### config.mk
export PLATFORM = asap7
export DESIGN_NAME = instr_assembler
export DESIGN_NICKNAME = d
export VERILOG_FILES = /design/src/rtl/rv_isa_pkg.sv /design/src/rtl/rv_instr_encode.sv /design/src/rtl/instr_assembler.sv
export SDC_FILE = /design/constraint.sdc
export NUM_CORES = 1
export LEC_CHECK = 0
export ABC_CLOCK_PERIOD_IN_PS = 250
export BUFFER_PORTS_ARGS = -buffer_cell BUFx2_ASAP7_75t_R
export CORE_MARGIN = 2.5
export CORE_UTILIZATION = 49
export CORNER = BC
export DETAILED_ROUTE_END_ITERATION = 6
export PLACE_DENSITY = 0.81
export SYNTH_ARGS = -nofsm -noshare
export SYNTH_HDL_FRONTEND = slang
export SYNTH_SLANG_ARGS = --single-unit
export TNS_END_PERCENT = 5
### constraint.sdc
# times in ps, capacitances in fF
create_clock -name clk -period 250 [get_ports clk]
set_input_delay 25 -clock clk [delete_from_list [all_inputs] [get_ports clk]]
set_output_delay 25 -clock clk [all_outputs]
set_load 10 [all_outputs]
### src/rtl/rv_isa_pkg.sv
// Shared RV32I opcode constants, the padding NOP word and the loader FSM state type
// for the instruction assembler.
package rv_isa_pkg;

    localparam logic [6:0] OP_R     = 7'h33;
    localparam logic [6:0] OP_I     = 7'h13;
    localparam logic [6:0] OP_LOAD  = 7'h03;
    localparam logic [6:0] OP_JALR  = 7'h67;
    localparam logic [6:0] OP_S     = 7'h23;
    localparam logic [6:0] OP_SB    = 7'h63;
    localparam logic [6:0] OP_LUI   = 7'h37;
    localparam logic [6:0] OP_AUIPC = 7'h17;
    localparam logic [6:0] OP_JAL   = 7'h6F;

    // addi x0, x0, 0
    localparam logic [31:0] NOP_WORD = 32'h0000_0013;

    typedef enum logic [1:0] {
        ST_IDLE,
        ST_LOAD,
        ST_PAD,
        ST_DONE
    } asm_state_t;

endpackage

### src/rtl/rv_instr_encode.sv
// Combinational field-to-word encoder for the R/I/S/SB/U/UJ formats; flags
// opcodes outside the supported set as illegal.
module rv_instr_encode
    import rv_isa_pkg::*;
(
    input  logic [6:0]  opcode,
    input  logic [4:0]  rd,
    input  logic [4:0]  rs1,
    input  logic [4:0]  rs2,
    input  logic [2:0]  funct3,
    input  logic [6:0]  funct7,
    input  logic [31:0] imm,
    output logic [31:0] word,
    output logic        legal
);

    always_comb begin
        word  = '0;
        legal = 1'b1;
        case (opcode)
            OP_R:
                word = {funct7, rs2, rs1, funct3, rd, opcode};
            OP_I, OP_LOAD, OP_JALR:
                word = {imm[11:0], rs1, funct3, rd, opcode};
            OP_S:
                word = {imm[11:5], rs2, rs1, funct3, imm[4:0], opcode};
            OP_SB:
                word = {imm[12], imm[10:5], rs2, rs1, funct3, imm[4:1], imm[11], opcode};
            OP_LUI, OP_AUIPC:
                word = {imm[31:12], rd, opcode};
            OP_JAL:
                word = {imm[20], imm[10:1], imm[11], imm[19:12], rd, opcode};
            default:
                legal = 1'b0;
        endcase
    end

endmodule

### src/rtl/instr_assembler.sv
// Streams decoded instruction fields into sequential instruction-memory writes.
// Optional ASM_NOP_PAD_EN: fill the remaining words of a load with NOPs after the last beat.
//
// state | meaning
// IDLE  | waiting for the first start after reset
// LOAD  | accepting field beats, one memory write per legal beat
// PAD   | writing NOP_WORD until DEPTH words are written (ASM_NOP_PAD_EN only)
// DONE  | load complete, waiting for start
module instr_assembler
    import rv_isa_pkg::*;
#(
    parameter int ADDR_W    = 10,
    parameter int DEPTH     = 256,
    parameter int BASE_ADDR = 0
) (
    input  logic                         clk,
    input  logic                         reset,
    input  logic                         start,
    input  logic                         in_valid,
    output logic                         in_ready,
    input  logic                         in_last,
    input  logic [6:0]                   opcode,
    input  logic [4:0]                   rd,
    input  logic [4:0]                   rs1,
    input  logic [4:0]                   rs2,
    input  logic [2:0]                   funct3,
    input  logic [6:0]                   funct7,
    input  logic [31:0]                  imm,
    output logic                         imem_we,
    output logic [ADDR_W-1:0]            imem_addr,
    output logic [31:0]                  imem_wdata,
    output logic [$clog2(DEPTH+1)-1:0]   words,
    output logic                         busy,
    output logic                         done,
    output logic                         err_illegal
);

    localparam int WORDS_W = $clog2(DEPTH+1);

    asm_state_t         state, state_n;
    logic [WORDS_W-1:0] words_n;
    logic               err_n;
    logic               wr;
    logic [31:0]        wr_data;
    logic [ADDR_W-1:0]  wr_addr;
    logic [31:0]        enc_word;
    logic               enc_legal;
    logic               accept;

    rv_instr_encode u_encode (
        .opcode (opcode),
        .rd     (rd),
        .rs1    (rs1),
        .rs2    (rs2),
        .funct3 (funct3),
        .funct7 (funct7),
        .imm    (imm),
        .word   (enc_word),
        .legal  (enc_legal)
    );

    assign in_ready = (state == ST_LOAD) & ~start & (words < WORDS_W'(DEPTH));
    assign accept   = in_valid & in_ready;
    assign busy     = (state == ST_LOAD) | (state == ST_PAD);
    assign done     = (state == ST_DONE);
    // Byte address of the next word; wraps silently at the ADDR_W boundary.
    assign wr_addr  = ADDR_W'(BASE_ADDR) + ADDR_W'({words, 2'b00});

    always_comb begin
        state_n = state;
        words_n = words;
        err_n   = err_illegal;
        wr      = 1'b0;
        wr_data = '0;
        if (start) begin
            state_n = ST_LOAD;
            words_n = '0;
            err_n   = 1'b0;
        end else begin
            case (state)
                ST_LOAD: begin
                    if (accept) begin
                        if (enc_legal) begin
                            wr      = 1'b1;
                            wr_data = enc_word;
                            words_n = words + WORDS_W'(1);
                        end else begin
                            err_n = 1'b1;
                        end
                        if (words_n == WORDS_W'(DEPTH)) begin
                            state_n = ST_DONE;
                        end else if (in_last) begin
`ifdef ASM_NOP_PAD_EN
                            state_n = ST_PAD;
`else
                            state_n = ST_DONE;
`endif
                        end
                    end
                end
`ifdef ASM_NOP_PAD_EN
                ST_PAD: begin
                    wr      = 1'b1;
                    wr_data = NOP_WORD;
                    words_n = words + WORDS_W'(1);
                    if (words_n == WORDS_W'(DEPTH)) begin
                        state_n = ST_DONE;
                    end
                end
`endif
                default: ;
            endcase
        end
    end

    always_ff @(posedge clk) begin
        if (reset) begin
            state       <= ST_IDLE;
            words       <= '0;
            err_illegal <= 1'b0;
            imem_we     <= 1'b0;
            imem_addr   <= ADDR_W'(BASE_ADDR);
            imem_wdata  <= '0;
        end else begin
            state       <= state_n;
            words       <= words_n;
            err_illegal <= err_n;
            imem_we     <= wr;
            if (wr) begin
                imem_addr  <= wr_addr;
                imem_wdata <= wr_data;
            end else if (start) begin
                imem_addr  <= ADDR_W'(BASE_ADDR);
            end
        end
    end

endmodule
==> qor.yml, run 1 <==
r2r_cells: 7
fin_crit_sh_pct: 92.8
numCtsBuffers: 5
wl_per_cell_um: 2.18
slew_headroom_pct: 72.4
drt_wl_total_um: 1050
route.m4.wl_um: 186
cp_max_fo: 59
design_area_um2: 48.9
fin_tns_setup_ps: 0
ys_warn_count: 1
die_w_um: 13.9
cts_tree: "built"
synth-main-ff-cell: "DFFHQNx1"
async_flop_share_pct: 0
synthTopCellsByCount: "57 x INVx1, 52 x DFFHQNx1, 33 x OA211x2"
n_antenna_cell: 0
synth_top_area_cell: "DFFHQNx1"
worst_setup_path_start_kind: "flop"
antenna_left: 0
clkTransAtPathRegs_ps: 34
critical_path_class: "flop to flop"
start_util_pct: 51.2
gp_congestion: 0.523
fmax_mhz: 4310
clock_latency_ps: 42
worst_ep_arrival_time_ps: 274
yosysSeqAreaShare_pct: 38.7
cts_resized: 0
firstDrtPassIters: 4
cts_max_path_buffers: 2
cts_num_sinks: 52
skew_ps: 4.31
r2r_slack_ps: 18
htree_levels: 2
dp_hpwl_um: 877
tightest_slew_ps: 88.2
num_io_pins: 125
cp-endpoint: "imem_wdata[31]"
core_area_um2: 76.5
drv_slew: 0
port_buffers: 122
grt_max_degree: 60
cp-end-kind: "flop"
setup_viol_count_final: 0
cp-startpoint: "state[0]"
drt-vias-per-instance: 6.65
finalHoldViolCount: 0
synth_top_area_share_pct: 38.7
track_usage_pct: 6.31
layout.nets: 486
die_area_um2: 194
status: "finished, final reports clean"
grt_pass1_vias: 3097
required_ps: 292
min_path_type: "primary input to flop"
row_count: 32
syn_area_per_cell_um2: 0.128
rsz0062_at_grt: "no"
synth.most_common_cell: "INVx1"
area_growth_pct: 24.6
placed_area_um2: 47.8
ys_ff_latch: 52
maxCapViolations: 0
die_y_um: 13.9
wl_m2_um: 320
grt_pass1_wl_um: 1570
mappedNetlistArea_um2: 39.2
synth_cells: 306
min_period_ps: 232
yosys-top-cells-area: "DFFHQNx1 39%, OA211x2 9.8%, INVx1 6.4%, AO222x2 5.4%, AO221x1 4.8%"
drc: 0
ir_drop_v: 0.00441
rr_endpoint: "imem_wdata[31]"
p_leak_uw: 0.0324
root_buffer: "BUFx2"
ys_types: 34
wl_m3_um: 446
dp_cells: 472
drtIter0Drc: 130
vias: 3207
stdcell_count: 482
cellPowerDensity_nw_per_um2: 11700
grt_overflow: 0
r2r-start: "state[0]"
layout-drive-gt1-share_pct: 53.3
## worst max-delay path, stage by stage (launching register included)
cell and delay [ps]:
DFFHQNx1 49, INVx1 13, AND4x2 29, AND2x4 18
OAI21x1 10, BUFx6f 25, OR4x1 38, OA211x2 26
## through the flow
| step | worst slack, ps | util, % | total power, uW | hold WS, ps |
|---|---|---|---|---|
| global placement | 33.2 | 62.4 | 394 | 36.3 |
| CTS | 35.2 | 63.9 | 576 | 3.05 |
| detailed placement | 30.7 | 62.4 | 395 | 37.7 |
| floorplan | 30.9 | - | 368 | 30.1 |
| global route | 11.1 | 63.9 | 588 | 2.44 |
| finish | 18.0 | 63.9 | 574 | 4.27 |
## metal layers
metal,global-route usage (%),up-vias
M1,-,1287
M2,10.6,1585
M3,11.4,246
M4,5.89,87
M5,3.55,2
M6,0,0
M7,0,-
## final cells by class
type | count | area (um^2)
Multi-Input combinational cell | 172 | 19.0
Fill cell | 453 | 27.7
Timing Repair Buffer | 126 | 9.27
Inverter | 58 | 2.57
Tap cell | 64 | 1.87
Sequential cell | 52 | 15.2
Tie cell | 2 | 0.0875
Clock buffer | 8 | 0.948
## worst min path at each step
stage	from	endpoint	slack, ps	cells after the start
floorplan	start	state[0]	30	1
global placement	err_illegal	err_illegal	36	1
detailed placement	err_illegal	err_illegal	38	1
CTS	in_valid	state[1]	3	3
global route	in_valid	state[1]	2	3
finish	in_valid	state[1]	4	3
## flip-flops by register name (all words and copies together) (netlist names)
| name | cells |
|---|---|
| imem_wdata | 31 |
| words | 9 |
| imem_addr | 8 |
| state | 2 |
| err_illegal | 1 |
| imem_we | 1 |
## power by group
| group | internal (uW) | leakage, uW | switching [uW] |
|---|---|---|---|
| clock network | 91.5 | 0.000761 | 99.0 |
| registers | 314 | 0.00857 | 1.25 |
| logic | 31.9 | 0.0230 | 36.0 |
| total | 438 | 0.0324 | 136 |
## timing repair
action,in CTS,in global routing
setup endpoints to repair,0,0
hold buffers,2,0
setup buffers,0,0
endpoints found under the hold margin,2,0
## cell usage in the layout, fill, tap and decap left out, types with 4 or more instances in the layout
master | Yosys | routed
AO21x1 | 7 | 7
DFFHQNx1 | 52 | 52
AND3x1 | 6 | 6
OA21x2 | 7 | 7
AO222x2 | 12 | 12
OA211x2 | 33 | 33
OR2x2 | 6 | 6
BUFx2 | 12 | 129
AOI21x1 | 4 | 4
NOR2x1 | 7 | 7
INVx1 | 57 | 57
AO221x1 | 13 | 13
AND2x2 | 11 | 11
NAND2x1 | 20 | 20
OR3x2 | 8 | 8
OAI21x1 | 5 | 5
OR3x1 | 14 | 14
## kinds of logic after synthesis
| family | Yosys count | synth area share [%] |
|---|---|---|
| buffers and inverters | 81 | 12.9 |
| AND/OR/NAND/NOR | 86 | 20.5 |
| AO/OA/AOI/OAI | 83 | 26.7 |
| other | 1 | 0.112 |
| XOR/XNOR | 3 | 1.23 |
| flip-flops | 52 | 38.7 |
No activity file was read; power rests on OpenSTA's default activity.
==> run 2, diff against run 1 <==
--- a/config.mk
+++ b/config.mk
@@ -6,7 +6,7 @@
 export NUM_CORES = 1
 export LEC_CHECK = 0
 export ABC_CLOCK_PERIOD_IN_PS = 250
-export BUFFER_PORTS_ARGS = -buffer_cell BUFx2_ASAP7_75t_R
+export BUFFER_PORTS_ARGS = -buffer_cell BUFx4_ASAP7_75t_R
 export CORE_MARGIN = 2.5
 export CORE_UTILIZATION = 49
 export CORNER = BC
==> run 2 against run 1 <==
  * First-iteration DRC count down 40%
  * Die area unchanged
  * Clock-buffer cell count down 1
  * Sequential power about the same
  * Cell area up 7.6%
  * Clock skew down 0.11 ps
  * Core utilization up 4.9 points
  * Via count up 1.9%
  * Clock power up 14%
  * Worst hold slack worse by 1.9 ps
  * Combinational power up 23%
  * Non-clock buffer count unchanged
  * Critical path type unchanged
==> qor.yml, run 2 (same netlist as run 1, synthesis figures left out) <==
cp_max_fo: 30
gp_congestion: 0.539
drt-vias-per-instance: 6.78
min_path_type: "primary input to flop"
num_io_pins: 125
start_util_pct: 51.2
crit_slowest_cell: "DFFHQNx1"
n_antenna_cell: 0
row_count: 32
setup_viol_count_final: 0
layout_commonest_cell: "BUFx4"
post-cts-setup-buffers: 0
clock_latency_ps: 43
n_fill_cell: 416
grt_pass1_vias: 3104
critical_path_class: "flop to flop"
cellPowerDensity_nw_per_um2: 11700
maxCapViolations: 0
core_area_um2: 76.5
grt_overflow: 0
track_usage_pct: 6.63
path_common_cell: "OA21x2"
worst_ep_arrival_time_ps: 245
hold_buffers: 1
tightest_slew_ps: 142
cts_num_sinks: 52
cp.depth: 6
layout_common_cells: "122 x BUFx4, 57 x INVx1, 52 x DFFHQNx1"
layout_setup_ws_ps: 39.1
cp-end-kind: "flop"
firstDrtPassIters: 4
cp-endpoint: "imem_wdata[4]"
dp_hpwl_um: 920
drv_slew: 0
hp-start: "start"
p_leak_uw: 0.0370
wl_m3_um: 469
cts_resized: 0
grt_pass1_wl_um: 1640
critPathTopFamily: "simple AND/OR/NAND/NOR gates"
largest_reg_flops: 31
rsz0062_at_grt: "no"
multi_input_area_um2: 19.0
die_w_um: 13.9
max_stage_delay_ps: 50
layout-drive-gt1-share_pct: 53.3
preCtsSetupSlack_ps: 34.1
ff_latch_area_um2: 15.2
r2r_slack_ps: 39
r2r_cells: 6
port_buffers: 122
drtIter0Drc: 78
vias: 3268
die_y_um: 13.9
skew_ps: 4.21
status: "finished, final reports clean"
route.m4.wl_um: 193
numCtsBuffers: 5
required_ps: 284
wl_m2_um: 320
cp-startpoint: "state[0]"
wl_per_cell_um: 2.30
area_growth_pct: 34.1
finalHoldViolCount: 0
drc: 0
slew_headroom_pct: 55.5
cts_tree: "built"
worst_setup_path_start_kind: "flop"
root_buffer: "BUFx2"
layout.nets: 486
cts_max_path_buffers: 2
top_regs: "imem_wdata x31, words x9, imem_addr x8"
fmax_mhz: 4740
min_period_ps: 211
fin_tns_setup_ps: 0
drt_wl_total_um: 1110
htree_levels: 2
r2r-start: "state[0]"
grt_max_degree: 43
antenna_left: 0
fin_crit_sh_pct: 84.4
ir_drop_v: 0.00401
rr_endpoint: "imem_wdata[4]"
top_register: "imem_wdata"
clkTransAtPathRegs_ps: 35
die_area_um2: 194
crit_buf_inv: 1
totalPowerFinal_uw: 615
path_cells: "INVx1 -> AND4x2 -> AND2x4 -> OA21x2 -> AND4x1 -> OA21x2"
[run 2: cell type report]
cell class                      count  share of cell area (%)
Clock buffer                        7                    1.97
Multi-Input combinational cell    172                    36.0
Inverter                           58                    4.88
Tie cell                            2                   0.166
Tap cell                           64                    3.55
Timing Repair Buffer              126                    24.4
Sequential cell                    52                    28.8
Clock inverter                      1                   0.139
[run 2: layer usage]
layer / GRT usage [%] / part of all wire [%]
M5: 4.49 / 11
M2: 10.8 / 29
M3: 11.7 / 42
M4: 6.13 / 17
M6: 0 / 0
M7: 0 / 0
[run 2: how the worst min path moves through the flow]
stage	end	cells past startpoint
finish	state[0]	2
detailed placement	err_illegal	1
CTS	state[0]	2
global placement	err_illegal	1
global route	state[0]	2
floorplan	state[0]	1
[run 2: worst reg2reg max path: stages, from the launching register on]
cell and delay, ps:
DFFHQNx1 50, INVx1 13, AND4x2 30, AND2x4 19
OA21x2 45, AND4x1 30, OA21x2 16
[run 2: stage by stage]
stage,std cells,instance area [um^2],hold slack [ps],utilization (%)
final,482,52.6,2.38,68.7
after global routing,482,52.6,0.110,68.7
after CTS,482,52.6,1.48,68.7
after detailed placement,473,51.4,36.6,67.2
after global placement,473,51.4,36.3,67.2
after floorplan,307,39.2,30.1,-
[run 2: power by group]
group	internal [uW]	leakage, uW	switching (uW)
logic	47.2	0.0274	36.1
registers	314	0.00857	1.28
clock network	111	0.000951	105
total	472	0.0370	143
==> run 3, diff against run 2 <==
--- a/config.mk
+++ b/config.mk
@@ -5,7 +5,7 @@
 export SDC_FILE = /design/constraint.sdc
 export NUM_CORES = 1
 export LEC_CHECK = 0
-export ABC_CLOCK_PERIOD_IN_PS = 250
+export ABC_CLOCK_PERIOD_IN_PS = 220
 export BUFFER_PORTS_ARGS = -buffer_cell BUFx4_ASAP7_75t_R
 export CORE_MARGIN = 2.5
 export CORE_UTILIZATION = 49
==> constraint.sdc (replaced) <==
# times in ps, capacitances in fF
create_clock -name clk -period 220 [get_ports clk]
set_input_delay 22 -clock clk [delete_from_list [all_inputs] [get_ports clk]]
set_output_delay 22 -clock clk [all_outputs]
set_load 10 [all_outputs]
==> run 3 against run 2 <==
  * Worst setup slack got worse by 29 ps
  * Clock-buffer cell count grew 1
  * Core utilization up 1.5 points
  * Cell area is 2.2% higher
  * Sequential power up 13%
  * Non-clock buffer count grew 14
  * Via count rose by 0.37%
  * Critical path depth increased by 2
  * Flip-flop and latch count unchanged
  * Fmax is 0.68% higher
==> qor.yml, run 3 (same netlist as run 1, synthesis figures left out) <==
status: "finished, final reports clean"
min_period_ps: 209
wl_per_cell_um: 2.18
cts_max_path_buffers: 2
cp_max_fo: 32
cp-end-kind: "flop"
htree_levels: 2
grt_overflow: 0
antenna_left: 0
finish.utilization_pct: 70.3
finalHoldViolCount: 0
layout_commonest_cell: "BUFx4"
slew_headroom_pct: 75.0
gp_congestion: 0.548
dp_hpwl_um: 924
top_register: "imem_wdata"
top_regs: "imem_wdata x31, words x9, imem_addr x8"
worst_setup_path_start_kind: "flop"
layout-drive-gt1-share_pct: 54.9
fmax_mhz: 4770
setup_viol_count_final: 0
cts_num_sinks: 52
crit_slowest_cell: "DFFHQNx1"
multi_input_area_um2: 19.0
layout_common_cells: "122 x BUFx4, 57 x INVx1, 52 x DFFHQNx1"
critical_path_class: "flop to flop"
grt_pass1_wl_um: 1630
start_util_pct: 51.2
drt_wl_total_um: 1080
ff_latch_area_um2: 15.2
tightest_slew_ps: 80.1
area_growth_pct: 37.1
ir_drop_v: 0.00436
required_ps: 254
numCtsBuffers: 5
firstDrtPassIters: 4
n_antenna_cell: 0
track_usage_pct: 6.52
grt_max_degree: 33
crit_buf_inv: 3
drv_slew: 0
path_common_cell: "BUFx6f"
vias: 3280
wl_m3_um: 476
n_fill_cell: 416
fin_tns_setup_ps: 0
route.m4.wl_um: 189
clkTransAtPathRegs_ps: 34
fin_crit_sh_pct: 95.2
r2r_slack_ps: 11
min_path_type: "primary input to flop"
port_buffers: 122
core_area_um2: 76.5
layout.nets: 500
die_w_um: 13.9
p_leak_uw: 0.0388
drc: 0
skew_ps: 4.36
die_y_um: 13.9
drt-vias-per-instance: 6.61
row_count: 32
clock_latency_ps: 42
cellPowerDensity_nw_per_um2: 12500
wl_m2_um: 320
grt_pass1_vias: 3153
cts_tree: "built"
rsz0062_at_grt: "no"
path_cells: "INVx1 -> AND4x2 -> AND2x4 -> OAI21x1 -> BUFx6f -> BUFx6f -> NAND2x1 -> OA211x2"
totalPowerFinal_uw: 670
root_buffer: "BUFx2"
drtIter0Drc: 102
critPathTopFamily: "buffers and inverters"
design_area_um2: 53.8
worst_ep_arrival_time_ps: 243
largest_reg_flops: 31
maxCapViolations: 0
die_area_um2: 194
placed_area_um2: 52.7
num_io_pins: 125
max_stage_delay_ps: 49
## run 3: changes by cell type in the layout (fill, tap and decap cells not counted), sizes merged
cell | before | now
BUF | 133 | 148
INV | 59 | 58
## run 3: per-stage QoR
step	cells	hold slack, ps	worst slack (ps)
4_1_cts	495	0.318	11.0
6_report	496	5.27	10.5
3_5_place_dp	486	37.7	10.8
5_1_grt	496	3.89	0.695
2_1_floorplan	307	27.1	0.926
3_3_place_gp	486	36.4	14.8
## run 3: final cells by class
cell class / count / area share, %
Multi-Input combinational cell: 172 / 35.3
Clock buffer: 8 / 1.76
Sequential cell: 52 / 28.2
Tap cell: 64 / 3.47
Timing Repair Buffer: 140 / 26.4
Inverter: 58 / 4.77
Tie cell: 2 / 0.163
## run 3: worst paths after layout
| path | startpoint | end | cells after the start |
|---|---|---|---|
| worst min register to register | err_illegal | err_illegal | 1 |
| worst max-delay path | state[0] | imem_wdata[20] | 8 |
| worst min-delay path | reset | imem_addr[2] | 3 |
| worst max register to register | state[0] | imem_wdata[20] | 8 |
## run 3: per-layer routing
metal  vias to the layer above  GRT usage [%]  part of all wire (%)
M7                           -              0                     0
M6                           0              0                     0
M5                           0           3.42                   9.0
M4                          82           5.97                    17
M3                         244           12.1                    44
M2                        1639           10.8                    30
M1                        1315              -                     -
## run 3: tightest hold or removal path: cells and delay by family
family	cells	cell delay (ps)
AO/OA/AOI/OAI	1	7
buffers and inverters	2	31
## run 3: report_power, final
group,total (uW),switching (uW),internal (uW)
clock network,216,112,104
registers,358,1.30,357
logic,96.2,41.2,54.9
## run 3: repair_timing
action / 4_1_cts / 5_1_grt
setup buffers: 0 / 0
gates resized for setup: 0 / 0
hold buffers: 1 / 1
hold endpoints to repair: 1 / 1
